--- config.mk ---
export PLATFORM = ihp-sg13g2
export DESIGN_NAME = tone_gen
export DESIGN_NICKNAME = d
export VERILOG_FILES = /design/src/rtl/tone_gen_pkg.sv /design/src/rtl/tone_gen_seq_divider.sv /design/src/rtl/tone_gen.sv
export SDC_FILE = /design/constraint.sdc
export NUM_CORES = 1
export LEC_CHECK = 0
export ABC_AREA = 1
export ABC_CLOCK_PERIOD_IN_PS = 2600
export BUFFER_PORTS_ARGS = -buffer_cell sg13g2_buf_2
export CAP_MARGIN = 20
export CORE_UTILIZATION = 45
export DETAILED_ROUTE_END_ITERATION = 8
export PLACE_DENSITY = 0.74
export SLEW_MARGIN = 20
export SYNTH_ARGS = -nofsm -noshare
export SYNTH_HDL_FRONTEND = slang
export SYNTH_SLANG_ARGS = --single-unit
export TNS_END_PERCENT = 1
--- constraint.sdc ---
create_clock -name clk -period 2.6 [get_ports clk]
set_input_delay 0.65 -clock clk [delete_from_list [all_inputs] [get_ports clk]]
set_output_delay 0.65 -clock clk [all_outputs]
set_load 0.05 [all_outputs]
--- src/rtl/tone_gen_pkg.sv ---
//==============================================================================
// Module      : tone_pkg
// Description : Shared state encoding and width helper for the tone generator.
// Revision    : 1.0 - initial release
//==============================================================================
`default_nettype none

package tone_pkg;

    typedef enum logic [1:0] {
        SILENT = 2'd0,
        CALC   = 2'd1,
        PLAY   = 2'd2
    } tone_state_t;

    // Bits needed to hold the half-period count for a given clock frequency.
    function automatic int calc_qw(input int clk_hz);
        return $clog2(clk_hz / 2 + 1);
    endfunction

endpackage

`default_nettype wire

--- src/rtl/tone_gen_seq_divider.sv ---
//==============================================================================
// Module      : seq_divider
// Description : Unsigned restoring divider, one quotient bit per clock.
// Revision    : 1.0 - initial release
//==============================================================================
`default_nettype none

module seq_divider #(
    parameter int DW = 25,
    parameter int VW = 9
) (
    input  logic          clk,
    input  logic          reset_n,
    input  logic          start,
    input  logic [DW-1:0] dividend,
    input  logic [VW-1:0] divisor,
    output logic [DW-1:0] quotient,
    output logic          done
);

    localparam int CW = $clog2(DW + 1);

    logic [VW-1:0] r_rem;
    logic [VW-1:0] r_div;
    logic [DW-1:0] r_quo;
    logic [CW-1:0] r_left;
    logic          r_busy;
    logic          r_done;

    logic [VW-1:0] w_rem_in;
    logic [VW-1:0] w_div_in;
    logic [DW-1:0] w_quo_in;
    logic [VW:0]   w_trial;
    logic [VW:0]   w_diff;
    logic          w_ge;
    logic [VW-1:0] w_rem_out;
    logic [DW-1:0] w_quo_out;

    // The start cycle already performs the first step on the fresh operands,
    // so the final quotient is ready DW edges after start.
    always_comb begin
        if (start) begin
            w_rem_in = '0;
            w_quo_in = dividend;
            w_div_in = divisor;
        end else begin
            w_rem_in = r_rem;
            w_quo_in = r_quo;
            w_div_in = r_div;
        end
        w_trial   = {w_rem_in, w_quo_in[DW-1]};
        w_diff    = w_trial - {1'b0, w_div_in};
        w_ge      = (w_trial >= {1'b0, w_div_in});
        w_rem_out = w_ge ? w_diff[VW-1:0] : w_trial[VW-1:0];
        w_quo_out = {w_quo_in[DW-2:0], w_ge};
    end

    always_ff @(posedge clk) begin
        if (!reset_n) begin
            r_rem  <= '0;
            r_div  <= '0;
            r_quo  <= '0;
            r_left <= '0;
            r_busy <= 1'b0;
            r_done <= 1'b0;
        end else begin
            r_done <= 1'b0;
            if (start) begin
                r_rem  <= w_rem_out;
                r_quo  <= w_quo_out;
                r_div  <= divisor;
                r_left <= CW'(DW - 1);
                r_busy <= (DW > 1);
                r_done <= (DW == 1);
            end else if (r_busy) begin
                r_rem  <= w_rem_out;
                r_quo  <= w_quo_out;
                r_left <= r_left - CW'(1);
                if (r_left == CW'(1)) begin
                    r_busy <= 1'b0;
                    r_done <= 1'b1;
                end
            end
        end
    end

    assign quotient = r_quo;
    assign done     = r_done;

endmodule

`default_nettype wire

--- src/rtl/tone_gen.sv ---
//==============================================================================
// Module      : tone_gen
// Description : 50%-duty square-wave tone generator driven by a note frequency.
// Revision    : 1.0 - initial release
//==============================================================================
`default_nettype none

module tone_gen
    import tone_pkg::*;
#(
    parameter int CLK_HZ = 50_000_000,
    parameter int QW     = calc_qw(CLK_HZ)
) (
    input  logic          clk,
    input  logic          reset_n,
    input  logic [8:0]    buttonFreq,
    output logic          speaker,
    output logic          busy,
    output logic [QW-1:0] half_period
);

    localparam logic [QW-1:0] c_dividend = QW'(CLK_HZ / 2);
    localparam logic [QW-1:0] c_one      = QW'(1);

    tone_state_t   r_state;
    tone_state_t   w_state_nxt;
    logic [8:0]    r_freq;
    logic [8:0]    r_note;
    logic [8:0]    w_note_nxt;
    logic [QW-1:0] r_cnt;
    logic [QW-1:0] r_hp;
    logic          r_spk;
    logic          w_changed;
    logic          w_div_start;
    logic          w_play_go;
    logic [QW-1:0] w_quo;
    logic          w_div_done;

    // The divisor is taken from r_freq because r_note only catches up on the
    // same edge that launches the divider.
    seq_divider #(
        .DW (QW),
        .VW (9)
    ) u_div (
        .clk      (clk),
        .reset_n  (reset_n),
        .start    (w_div_start),
        .dividend (c_dividend),
        .divisor  (r_freq),
        .quotient (w_quo),
        .done     (w_div_done)
    );

    assign w_changed = (r_freq != r_note);

    always_ff @(posedge clk) begin
        if (!reset_n) begin
            r_state <= SILENT;
        end else begin
            r_state <= w_state_nxt;
        end
    end

    always_comb begin
        w_state_nxt = r_state;
        w_note_nxt  = r_note;
        w_div_start = 1'b0;
        w_play_go   = 1'b0;
        case (r_state)
            SILENT: begin
                if (r_freq == 9'd0) begin
                    w_note_nxt = 9'd0;
                end else if (w_changed) begin
                    w_note_nxt  = r_freq;
                    w_div_start = 1'b1;
                    w_state_nxt = CALC;
                end
            end
            CALC, PLAY: begin
                // A note change outranks a divider finishing on the same edge.
                if (w_changed) begin
                    if (r_freq == 9'd0) begin
                        w_note_nxt  = 9'd0;
                        w_state_nxt = SILENT;
                    end else begin
                        w_note_nxt  = r_freq;
                        w_div_start = 1'b1;
                        w_state_nxt = CALC;
                    end
                end else if ((r_state == CALC) && w_div_done) begin
                    w_play_go   = 1'b1;
                    w_state_nxt = PLAY;
                end
            end
            default: begin
                w_state_nxt = SILENT;
            end
        endcase
    end

    always_ff @(posedge clk) begin
        if (!reset_n) begin
            r_freq <= '0;
            r_note <= '0;
            r_cnt  <= '0;
            r_hp   <= '0;
            r_spk  <= 1'b0;
        end else begin
            r_freq <= buttonFreq;
            r_note <= w_note_nxt;
            if (w_play_go) begin
                r_hp  <= w_quo;
                r_cnt <= '0;
                r_spk <= 1'b1;
            end else if (w_state_nxt != PLAY) begin
                r_cnt <= '0;
                r_spk <= 1'b0;
            end else if (r_cnt == r_hp - c_one) begin
                r_cnt <= '0;
                r_spk <= ~r_spk;
            end else begin
                r_cnt <= r_cnt + c_one;
            end
        end
    end

    assign speaker     = r_spk;
    assign busy        = (r_state == CALC);
    assign half_period = r_hp;

endmodule

`default_nettype wire

# ---- Yosys cells after proc, flatten, opt, wreduce, memory -nomap -nowiden
# Index checks and enable logic that the tools add are counted.
dict set report totals {
  regBits 121
  out_inout_bits 27
  inputBits 11
  elab_cells 76
}
dict set report op_classes {
  n_lt_le_gt_ge 1
  n_reduce_logical 11
  n_bitwise 3
  muxes 36
  addsub 4
  n_eq_ne 8
}
# op n
set ops {}
lappend ops {{2-to-1 mux 9 bit} 9}
lappend ops {{2-to-1 mux 25 bit} 3}
lappend ops {{adder 25 x 1 -> 25 bit (second input constant)} 1}
lappend ops {{equality test 25 bit} 1}
lappend ops {{subtractor 25 x 1 -> 25 bit (second input constant)} 1}
lappend ops {{case mux 9 bit (2 select lines)} 1}
lappend ops {{2-to-1 mux 1 bit} 15}
lappend ops {{greater-or-equal comparator 10 x 9 -> 1 bit} 1}
lappend ops {{2-to-1 mux 5 bit} 2}
lappend ops {{logical NOT 9 bit} 1}
lappend ops {{inequality test 9 bit} 1}
lappend ops {{subtractor 9 bit} 1}
lappend ops {{2-to-1 mux 2 bit} 4}
lappend ops {{equality test 5 x 1 -> 1 bit (second input constant)} 1}
lappend ops {{subtractor 5 x 1 -> 5 bit (second input constant)} 1}
lappend ops {{inequality test 2 bit (second input constant)} 2}
lappend ops {{case mux 2 bit (2 select lines)} 1}
lappend ops {{nonzero test 2 bit} 2}
lappend ops {{OR reduction 2 bit} 2}
lappend ops {{OR reduction 4 bit} 1}
lappend ops {{inequality test 3 bit (second input constant)} 1}
lappend ops {{NOT 1 bit} 3}
lappend ops {{AND reduction 3 bit} 1}
lappend ops {{nonzero test 3 bit} 1}
lappend ops {{6 further kinds} 6}

# ---- Depth between registers and ports, before layout
# Gate-level depths: netlist (run 1).
dict set report depth {
  ltp_word 9
  depth_mapped 28
  depth_no_buf 27
}

# ---- Cells and area by module
# A second synthesis (run 1) with hierarchy kept.
dict set report hier_totals {
  cells_unflattened 788
  hier_area_um2 11948.5
}
# mod area_each_um2 cells_each instances seq_area_each_um2
set by_module_without_submodules {}
lappend by_module_without_submodules {tone_gen 7128.7 467 1 3478.2}
lappend by_module_without_submodules {seq_divider 4819.8 321 1 2449.4}

# ---- Worst setup path after synthesis (run 1)
# OpenSTA, ideal clock, no wires.
dict set report synth_timing {
  path_kind {reg-to-reg}
  from {reg r_hp[1], in the netlist half_period[1]}
  to {reg r_cnt[21]}
  n_path_buf 3
  arrival_time_ns 2.486
  synth_period_minus_slack_ns 2.604
  path_slack_ns -0.004
  stages_incl_launch_ff 24
  setup_ns 0.118
  required_ns 2.482
  path_cell_list {dfrbpq_1 -> nor2_2 -> nand3_1 -> nor2_2 -> nand4_1 -> nor2_2 -> nand2_2 -> nor2_2 -> nand2_2 -> nor2_2 -> nand3_1 -> nor3_2 -> nand2_2 -> nor3_2 -> nand3_1 -> buf_4 -> inv_4 -> nand3_1 -> nor2b_1 -> nand4_1 -> nand3_1 -> buf_8 -> buf_16 -> nor2_2}
}
dict set report synth_between {
  elab_chain_cells 3
}
# item line
set synth_lines {}
lappend synth_lines {{start: declaration} tone_gen.sv:31} ;# logic [QW-1:0] r_hp;
lappend synth_lines {{start signal: assignment} tone_gen.sv:112} ;# r_hp <= w_quo;
lappend synth_lines {{subtractor 25 x 1 -> 25 bit} tone_gen.sv:118} ;# end else if (r_cnt == r_hp - c_one) begin
lappend synth_lines {{equality test 25 bit} tone_gen.sv:118}
lappend synth_lines {{OR reduction 4 bit (no source line)} -}
lappend synth_lines {{end signal: assignment} tone_gen.sv:122} ;# r_cnt <= r_cnt + c_one;
lappend synth_lines {{end: declaration} tone_gen.sv:30} ;# logic [QW-1:0] r_cnt;
# Every way passes these cells.
# A chain may end at the register's enable or synchronous reset.

# ---- Worst setup path in the final report (run 1)
dict set report layout_timing {
  from {reg r_cnt[0]}
  to {reg r_cnt[23]}
}
dict set report layout_between {
  elab_chain_cells 2
  elab_cells_between_ends 3
  cone_classes {add/sub: 1; eq/ne: 1; reduce/logical: 1}
}
# item
set layout_lines {}
lappend layout_lines {{parallel branches: the longest is 2 deep, another holds adder 25 x 1 -> 25 bit}}
# Several ways; the timed one is not identified.

==> results.py, run 1 <==
metrics = {
    "power": {
        "total_power_mw": 5.38,
        "ir_drop_v": 0.0105,
        "leakagePower_nw": 749,
        "p_per_area_nw_per_um2": 365,
    },
    "sta": {
        "period_share_pct": 98.1,
        "rsz0062_at_grt": "yes",
        "fmax_mhz": 392,
        "setup_viol": 0,
        "final.setup_skew_ns": 0.00514,
        "timing_hold_violations_final": 0,
        "worstMarginPinSlew_ns": 0.351,
        "finalWorstSetupSlack_ns": 0.0491,
        "period_needed_ns": 2.55,
        "finalSetupTns_ns": 0,
        "drv_fanout": 1,
        "timing.slew.headroom_pct": 86.0,
        "slew_viol_final": 0,
    },
    "die": {
        "tap_cells": 0,
        "die_w_um": 196,
        "coreArea_um2": 25400,
        "core.rowCount": 42,
        "start_util_pct": 45.7,
        "die_area_um2": 38200,
        "dieHeight_um": 196,
        "io_pins": 38,
    },
    "final_layout": {
        "fin_cells": 1008,
        "layout-drive-gt1-share_pct": 14.6,
        "n_antenna_cell": 0,
        "fin_nets": 1013,
        "area_growth_pct": 27.0,
    },
    "synth": {
        "yosys_warnings": 1,
        "synth.top_cell.area_share_pct": 51.1,
        "syn_inst": 756,
        "synth_seq_cells": 121,
        "ys_top_cells_by_area": "dfrbpq_1 51%, xnor2_1 8.8%, nand2_1 8.1%, a21oi_1 6.9%, o21ai_1 4.5%",
        "syn_avg_cell_area_um2": 15.3,
        "netlist_area_um2": 11600,
        "synthDistinctLibCells": 29,
        "synth.largest_area_cell": "dfrbpq_1",
        "ys_seq_area_share_pct": 51.1,
    },
    "place": {
        "place_ws_ns": -0.0631,
        "place_inst": 934,
        "dp_hpwl_um": 13800,
        "place.gp.congestion": 0.467,
        "io_buffers": 37,
    },
    "critical_path": {
        "r2r-end": "r_cnt[23]",
        "cp.required_ns": 2.85,
        "worst-path-max-fanout": 5,
        "start_kind": "flop",
        "cp.arrival_ns": 2.80,
        "cp-end-kind": "flop",
        "worstReg2RegStart": "r_cnt[0]",
        "ff2ff_setup_slack_ns": 0.05,
        "reg2regPathDepth": 23,
        "crit_type": "reg -> reg",
    },
    "status": {
        "outcome": "finished with violations",
        "violations": "fanout limit",
    },
    "clocking": {
        "postCtsHoldBufs": 0,
        "root_buffer": "buf_8",
        "htreeDepth": 5,
        "cts_num_sinks": 121,
        "numCtsBuffers": 49,
        "cts_tree": "done",
        "clock_path_buffers": 3,
        "clk_latency_ns": 0.37,
        "clk_pin_slew_ns": 0.02,
    },
    "run": {
        "drv_cap": 0,
    },
    "min_path": {
        "holdPathStages": 2,
        "hold_start": "u_div.r_rem[5]",
        "min_to": "u_div.r_rem[5]",
        "min_path_type": "reg -> reg",
    },
    "detailed_routing": {
        "drc": 0,
        "drt_pre_antenna_iters": 4,
        "via_per_inst": 5.04,
        "drt_iter0_markers": 201,
        "wl_um": 19000,
        "ant_nets": 0,
        "wl_per_cell_um": 18.9,
        "routed-via-count": 5080,
    },
    "grt": {
        "grt_pass1_vias": 5048,
        "overflow": 0,
        "antenna_found_initial": 0,
        "grt_max_degree": 17,
        "track_usage_pct": 6.76,
        "grt_pass1_wl_um": 30600,
    },
}
## final cells by class
class | instances | area (um^2)
flip-flops and latches | 121 | 5930
clock inverters | 7 | 38.1
multi-input cells | 510 | 4860
clock buffers | 50 | 1510
tie cells | 121 | 878
fillers | 1389 | 10600
repair buffers | 107 | 1010
inverters | 92 | 508
## critical path, cell delays in order (launching register included)
cell	delay (ns)
dfrbpq_1	0.22
nand2_1	0.10
nor2_1	0.15
nand2_2	0.09
nor2_2	0.07
and2_1	0.11
nand2_1	0.07
nor2_1	0.10
nand2_1	0.13
nor2_2	0.09
inv_1	0.06
nor3_1	0.14
nand2_2	0.10
inv_1	0.06
nand3_1	0.12
nor2_1	0.08
inv_1	0.04
nor2_1	0.09
nand3_1	0.14
nor2_2	0.09
nand2_1	0.08
nor3_2	0.11
xnor2_1	0.12
nor2_2	0.05
## state kept, by name, indices dropped and copies added (netlist names), 2 cells and up
register and cells:
r_freq 9, u_div.quotient 25, r_state 2, u_div.r_left 5
r_note 9, half_period 25, u_div.r_div 9, r_cnt 25
u_div.r_rem 9
## per-stage QoR
step	hold slack (ns)	utilization, %	instance area (um^2)
after detailed placement	0.294	50.7	12900
after floorplan	0.276	-	12500
after CTS	0.301	56.9	14400
after global routing	0.315	58.1	14700
after global placement	0.288	50.7	12900
final	0.303	58.1	14700
## cell usage after synthesis
| cell | number |
|---|---|
| tiehi | 1 |
| buf_1 | 26 |
| dfrbpq_1 | 121 |
| inv_1 | 91 |
| nand4_1 | 7 |
| nand2b_1 | 4 |
| nor2b_1 | 9 |
| buf_8 | 2 |
| buf_2 | 1 |
| inv_4 | 1 |
| nand2_1 | 129 |
| or2_1 | 1 |
| nor3_2 | 2 |
| nor2_1 | 56 |
| buf_4 | 1 |
| a22oi_1 | 3 |
| nor4_1 | 2 |
| nand3_1 | 30 |
| nand2_2 | 3 |
| o21ai_1 | 57 |
| nor3_1 | 10 |
| xnor2_1 | 70 |
| and2_1 | 2 |
| nand3b_1 | 2 |
| buf_16 | 2 |
| xor2_1 | 7 |
| nor2_2 | 27 |
| a21oi_1 | 88 |
| and3_1 | 1 |
## report_power, final
group          total, mW  switching [mW]  internal (mW)
clock network       2.54           0.712           1.83
logic              0.225           0.149         0.0756
registers           2.62          0.0263           2.59
total               5.38           0.888           4.50
## timing repair
| item | CTS | global route |
|---|---|---|
| resized for setup | 0 | 29 |
| setup buffers | 1 | 17 |
| setup endpoints to repair | 14 | 36 |
| hold endpoints to repair | 0 | 0 |
| pin swaps | 1 | 14 |
## layout by cell type (no fill, tap or decap), drive strengths merged
| master | synthesis | final |
|---|---|---|
| nand4 | 7 | 7 |
| dfrbpq | 121 | 121 |
| tiehi | 1 | 121 |
| xor2 | 7 | 7 |
| nor3 | 12 | 12 |
| inv | 92 | 99 |
| nor2b | 9 | 9 |
| nor4 | 2 | 2 |
| a22oi | 3 | 3 |
| or2 | 1 | 1 |
| nor2 | 83 | 83 |
| xnor2 | 70 | 70 |
| buf | 32 | 157 |
| nand2b | 4 | 4 |
| and3 | 1 | 1 |
| nand3b | 2 | 2 |
| a21oi | 88 | 88 |
| o21ai | 57 | 57 |
| nand2 | 132 | 132 |
| nand3 | 30 | 30 |
| and2 | 2 | 2 |
## worst max path at each step
stage,start,depth (start not counted),endpoint
floorplan,half_period[0],23,r_cnt[21]
global placement,half_period[0],21,r_cnt[6]
detailed placement,half_period[0],21,r_cnt[7]
CTS,half_period[0],23,r_cnt[7]
global route,r_cnt[0],23,r_cnt[23]
finish,r_cnt[0],23,r_cnt[23]
## cells by family (layout without fill, tap and decap cells)
group	after synthesis	count (layout)	synth area share [%]
compound gates	148	148	11.6
xor+xnor	77	77	9.63
buf+inv	124	256	7.38
flops	121	121	51.1
other cells	1	121	0.0625
simple gates	285	285	20.2
## routing by layer
layer / global-route usage, % / part of all wire [%] / wire, um / vias to the layer above
Metal4: 0 / 1.7 / 314 / 0
Metal1: - / - / - / 2898
Metal3: 10.2 / 40 / 7680 / 67
Metal2: 17.7 / 58 / 11000 / 2115
Metal5: 0 / 0 / 0 / -
No activity file was read; power rests on OpenSTA's default activity.
==> run 2, diff against run 1 <==
ABC_AREA = not set   (was 1)
==> results.py, run 2 <==
metrics = {
    "status": {
        "outcome": "finished with violations",
        "violations": "fanout limit",
    },
    "final_layout": {
        "area_growth_pct": 20.9,
        "layout-drive-gt1-share_pct": 12.6,
        "final_area_um2": 15100,
        "n_antenna_cell": 0,
        "fin_nets": 970,
        "fin_cells": 964,
        "layout_common_cells": "121 x dfrbpq_1, 121 x tiehi, 63 x a21oi_1",
    },
    "clocking": {
        "cts_tree": "done",
        "postCtsHoldBufs": 0,
        "cts_resized": 0,
        "clock_path_buffers": 3,
        "root_buffer": "buf_8",
        "clk_latency_ns": 0.37,
        "clk_pin_slew_ns": 0.02,
        "htreeDepth": 5,
        "postCtsSetupRepairBufs": 0,
        "cts_num_sinks": 121,
        "numCtsBuffers": 49,
    },
    "synth": {
        "yosys_warnings": 1,
        "ys_seq_area_share_pct": 47.4,
        "syn_inst": 759,
        "synth.top_cell.area_share_pct": 47.4,
        "synth_most_common_cell": "dfrbpq_1",
        "ys_top_cells_by_area": "dfrbpq_1 47%, xnor2_1 5.3%, mux2_1 4.8%, a21oi_1 4.6%, and2_1 4.2%",
        "synthDistinctLibCells": 36,
        "synth_seq_cells": 121,
        "synth_commonest_cells": "121 x dfrbpq_1, 63 x a21oi_1, 58 x and2_1",
        "synth.largest_area_cell": "dfrbpq_1",
        "netlist_area_um2": 12500,
        "ys_dominant_reg_cell": "dfrbpq_1",
        "syn_avg_cell_area_um2": 16.5,
    },
    "critical_path": {
        "cp-end-kind": "flop",
        "cp.required_ns": 2.85,
        "worst-path-max-fanout": 8,
        "cp.arrival_ns": 2.53,
        "crit_type": "reg -> reg",
        "ff2ff_setup_slack_ns": 0.32,
        "start_kind": "flop",
    },
    "detailed_routing": {
        "via_per_inst": 5.65,
        "drt_iter0_markers": 220,
        "drc": 0,
        "ant_nets": 0,
        "drt_pre_antenna_iters": 4,
        "wl_um": 21200,
        "routed-via-count": 5451,
        "wl_per_cell_um": 21.9,
    },
    "sta": {
        "drv_fanout": 1,
        "fmax_mhz": 438,
        "slew_viol_final": 0,
        "finalSetupTns_ns": 0,
        "timing_hold_violations_final": 0,
        "worstMarginPinSlew_ns": 0.428,
        "period_share_pct": 87.8,
        "whs_ns": 0.312,
        "rsz0062_at_grt": "no",
        "timing.slew.headroom_pct": 82.9,
        "setup_viol": 0,
        "final.setup_skew_ns": 0.0149,
        "finalWorstSetupSlack_ns": 0.317,
        "period_needed_ns": 2.28,
    },
    "die": {
        "dieHeight_um": 202,
        "die_w_um": 202,
        "io_pins": 38,
        "tap_cells": 0,
        "start_util_pct": 46.3,
        "coreArea_um2": 27000,
        "core.rowCount": 43,
        "die_area_um2": 40700,
    },
    "place": {
        "placed_area_um2": 13500,
        "place.gp.congestion": 0.465,
        "place_inst": 904,
        "io_buffers": 37,
        "dp_hpwl_um": 16000,
        "place_ws_ns": 0.200,
    },
    "power": {
        "seqPwrFrac_pct": 48.5,
        "ir_drop_v": 0.00593,
        "p_clk_share_pct": 47.6,
        "comb_power_share_pct": 3.9,
        "leakagePower_nw": 835,
        "switching_share_pct": 16.4,
        "netSwitchingPower_mw": 0.880,
        "intPower_mw": 4.47,
        "p_per_area_nw_per_um2": 354,
    },
    "grt": {
        "antenna_found_initial": 0,
        "track_usage_pct": 7.08,
        "overflow": 0,
        "grt_use_metal3_pct": 11.3,
        "grt_pass1_vias": 5416,
        "metal4_usage_pct": 0.0326,
        "top_usage_layer": "Metal2",
        "global_route.usage.metal2_pct": 17.7,
        "grt_pass1_wl_um": 34000,
        "grt_max_degree": 17,
    },
    "run": {
        "drv_cap": 0,
    },
    "min_path": {
        "min_path_type": "reg -> reg",
    },
}
-- run 2: layer usage --
layer,wire length [um],vias to the layer above
Metal1,-,2962
Metal2,11500,2396
Metal3,9140,91
Metal4,454,2
Metal5,12,-
-- run 2: area by class of cell --
class	instances	area, um^2
multi-input cells	560	5930
clock inverters	7	38.1
fillers	1465	11900
inverters	25	136
clock buffers	49	1500
repair buffers	81	693
tie cells	121	878
flip-flops and latches	121	5930
-- run 2: final timing paths --
kind | from | endpoint | cells past startpoint
max | half_period[1] | r_cnt[24] | 11
min | r_note[7] | r_note[7] | 2
max reg2reg | half_period[1] | r_cnt[24] | 11
min reg2reg | r_note[7] | r_note[7] | 2
-- run 2: worst max-delay path, stage by stage (launching register included) --
cell and delay (ns):
dfrbpq_1 0.23, nor4_2 0.26, nand4_1 0.27, nor4_2 0.33, nand4_1 0.17, a221oi_1 0.16
and4_1 0.19, nand4_1 0.16, nand3_1 0.12, buf_8 0.11, buf_4 0.13, nor2_1 0.05
-- run 2: logic make-up (layout without fill, tap and decap cells) --
group                     after synthesis  in the layout  share of synthesized area (%)
AOI/OAI and AO/OA                     130            130                           10.0
and+or+nand+nor                       325            325                           24.2
xor gates and xnor gates               70             70                           8.13
DFF                                   121            121                           47.4
buffers and inverters                  77            162                           5.06
other                                   1            121                         0.0580
muxes                                  35             35                           5.11
-- run 2: stage by stage --
step	util (%)	total power, mW
6_report	56.0	5.35
3_3_place_gp	50.1	2.81
3_5_place_dp	50.1	2.82
2_1_floorplan	-	2.76
5_1_grt	56.0	5.50
4_1_cts	55.8	5.38
-- run 2: power groups by stage --
stage,sequential [mW],clock [mW],combinational [mW]
floorplan,2.60,0,0.163
finish,2.59,2.55,0.211
global route,2.60,2.66,0.239
CTS,2.59,2.58,0.208
global placement,2.61,0,0.203
detailed placement,2.61,0,0.206
==> run 3, diff against run 2 <==
RECOVER_POWER = 100   (was not set)
==> results.py, run 3 (same netlist as run 2, synthesis figures left out) <==
metrics = {
    "power": {
        "intPower_mw": 4.47,
        "ir_drop_v": 0.00593,
        "p_per_area_nw_per_um2": 357,
        "comb_power_share_pct": 3.9,
        "netSwitchingPower_mw": 0.878,
        "p_clk_share_pct": 47.6,
        "seqPwrFrac_pct": 48.5,
        "switching_share_pct": 16.4,
        "leakagePower_nw": 837,
    },
    "run": {
        "drv_cap": 0,
    },
    "min_path": {
        "min_path_type": "reg -> reg",
        "holdPathStages": 2,
        "hold_start": "r_note[7]",
        "min_to": "r_note[7]",
    },
    "status": {
        "outcome": "finished with violations",
        "violations": "fanout limit",
    },
    "sta": {
        "final.setup_skew_ns": 0.0121,
        "fmax_mhz": 435,
        "slew_viol_final": 0,
        "period_share_pct": 88.4,
        "timing.slew.headroom_pct": 83.2,
        "rsz0062_at_grt": "no",
        "worstMarginPinSlew_ns": 0.421,
        "period_needed_ns": 2.30,
        "finalSetupTns_ns": 0,
        "timing_hold_violations_final": 0,
        "setup_viol": 0,
        "drv_fanout": 1,
        "finalWorstSetupSlack_ns": 0.302,
    },
    "clocking": {
        "clock_path_buffers": 3,
        "cts_tree": "done",
        "clk_pin_slew_ns": 0.02,
        "htreeDepth": 5,
        "root_buffer": "buf_8",
        "numCtsBuffers": 49,
        "clk_latency_ns": 0.37,
        "cts_num_sinks": 121,
    },
    "grt": {
        "grt_max_degree": 17,
        "grt_pass1_wl_um": 34000,
        "antenna_found_initial": 0,
        "track_usage_pct": 7.08,
        "overflow": 0,
        "grt_pass1_vias": 5416,
    },
    "detailed_routing": {
        "wl_per_cell_um": 21.9,
        "drc": 0,
        "drt_pre_antenna_iters": 4,
        "routed-via-count": 5448,
        "drt_iter0_markers": 219,
        "via_per_inst": 5.65,
        "wl_um": 21100,
        "ant_nets": 0,
    },
    "critical_path": {
        "cp.arrival_ns": 2.54,
        "ff2ff_setup_slack_ns": 0.30,
        "worstReg2RegStart": "half_period[1]",
        "worst-path-max-fanout": 8,
        "r2r-end": "r_cnt[13]",
        "cp-end-kind": "flop",
        "reg2regPathDepth": 11,
        "start_kind": "flop",
        "crit_type": "reg -> reg",
        "cp.required_ns": 2.84,
    },
    "final_layout": {
        "layout-drive-gt1-share_pct": 7.78,
        "area_growth_pct": 19.9,
        "fin_nets": 970,
        "layout_common_cells": "121 x dfrbpq_1, 121 x tiehi, 69 x buf_1",
        "n_antenna_cell": 0,
        "nFillCells": 1483,
    },
    "die": {
        "die_w_um": 202,
        "tap_cells": 0,
        "coreArea_um2": 27000,
        "dieHeight_um": 202,
        "die_area_um2": 40700,
        "start_util_pct": 46.3,
        "io_pins": 38,
        "core.rowCount": 43,
    },
    "place": {
        "place.gp.congestion": 0.465,
        "dp_hpwl_um": 16000,
        "place_ws_ns": 0.200,
        "io_buffers": 37,
    },
}
[run 3: cell types whose count changed in the layout (fill, tap and decap cells not counted)]
cell,before,now
nor2_1,53,65
buf_1,37,69
buf_2,41,9
nor3_1,23,25
nor2_2,20,8
nor3_2,2,0
[run 3: worst max path at each step]
stage                        start         to  cells after the start
floorplan           half_period[1]  r_cnt[13]                     13
global placement    half_period[1]  r_cnt[24]                     10
detailed placement  half_period[1]  r_cnt[18]                     10
CTS                 half_period[0]   r_cnt[3]                     10
global route        half_period[1]  r_cnt[13]                     11
finish              half_period[1]  r_cnt[13]                     11
[run 3: area by class of cell]
type	instances	area [um^2]	area share (%)
repair buffers	81	635	4.23
multi-input cells	560	5880	39.2
inverters	25	136	0.907
flip-flops and latches	121	5930	39.5
clock inverters	7	38.1	0.254
clock buffers	49	1500	10.0
tie cells	121	878	5.86
[run 3: critical path, stage by stage, from the launching register on]
cell      delay [ns]
dfrbpq_1        0.23
nor4_2          0.26
nand4_1         0.27
nor4_2          0.33
nand4_1         0.17
a221oi_1        0.16
and4_1          0.19
nand4_1         0.16
nand3_1         0.12
buf_8           0.11
buf_1           0.13
nor2_1          0.06
[run 3: what timing repair did]
| action | CTS | global route |
|---|---|---|
| gates resized for setup | 0 | 0 |
| hold buffers | 0 | 0 |
| setup endpoints to repair | 0 | 14 |
| setup buffers | 0 | 4 |
[run 3: metrics by stage]
stage               instance area (um^2)  util [%]  hold WS, ns  power, mW  std cells
floorplan                          13400         -        0.286       2.76        879
global placement                   13500      50.1        0.297       2.81        904
detailed placement                 13500      50.1        0.306       2.82        904
CTS                                15100      55.8        0.312       5.38        960
global route                       15000      55.6        0.329       5.50        964
finish                             15000      55.6        0.312       5.35        964
[run 3: power by group through the flow]
stage / Combinational (mW) / Clock, mW / Sequential (mW)
floorplan: 0.163 / 0 / 2.60
global placement: 0.203 / 0 / 2.61
detailed placement: 0.206 / 0 / 2.61
CTS: 0.208 / 2.58 / 2.59
global route: 0.238 / 2.66 / 2.60
finish: 0.210 / 2.54 / 2.59
[run 3: routing by layer]
layer	global-route usage, %	wire length, um	vias up
Metal5	0	48	-
Metal4	0.0326	421	2
Metal3	11.3	9130	87
Metal2	17.7	11500	2400
Metal1	-	-	2959
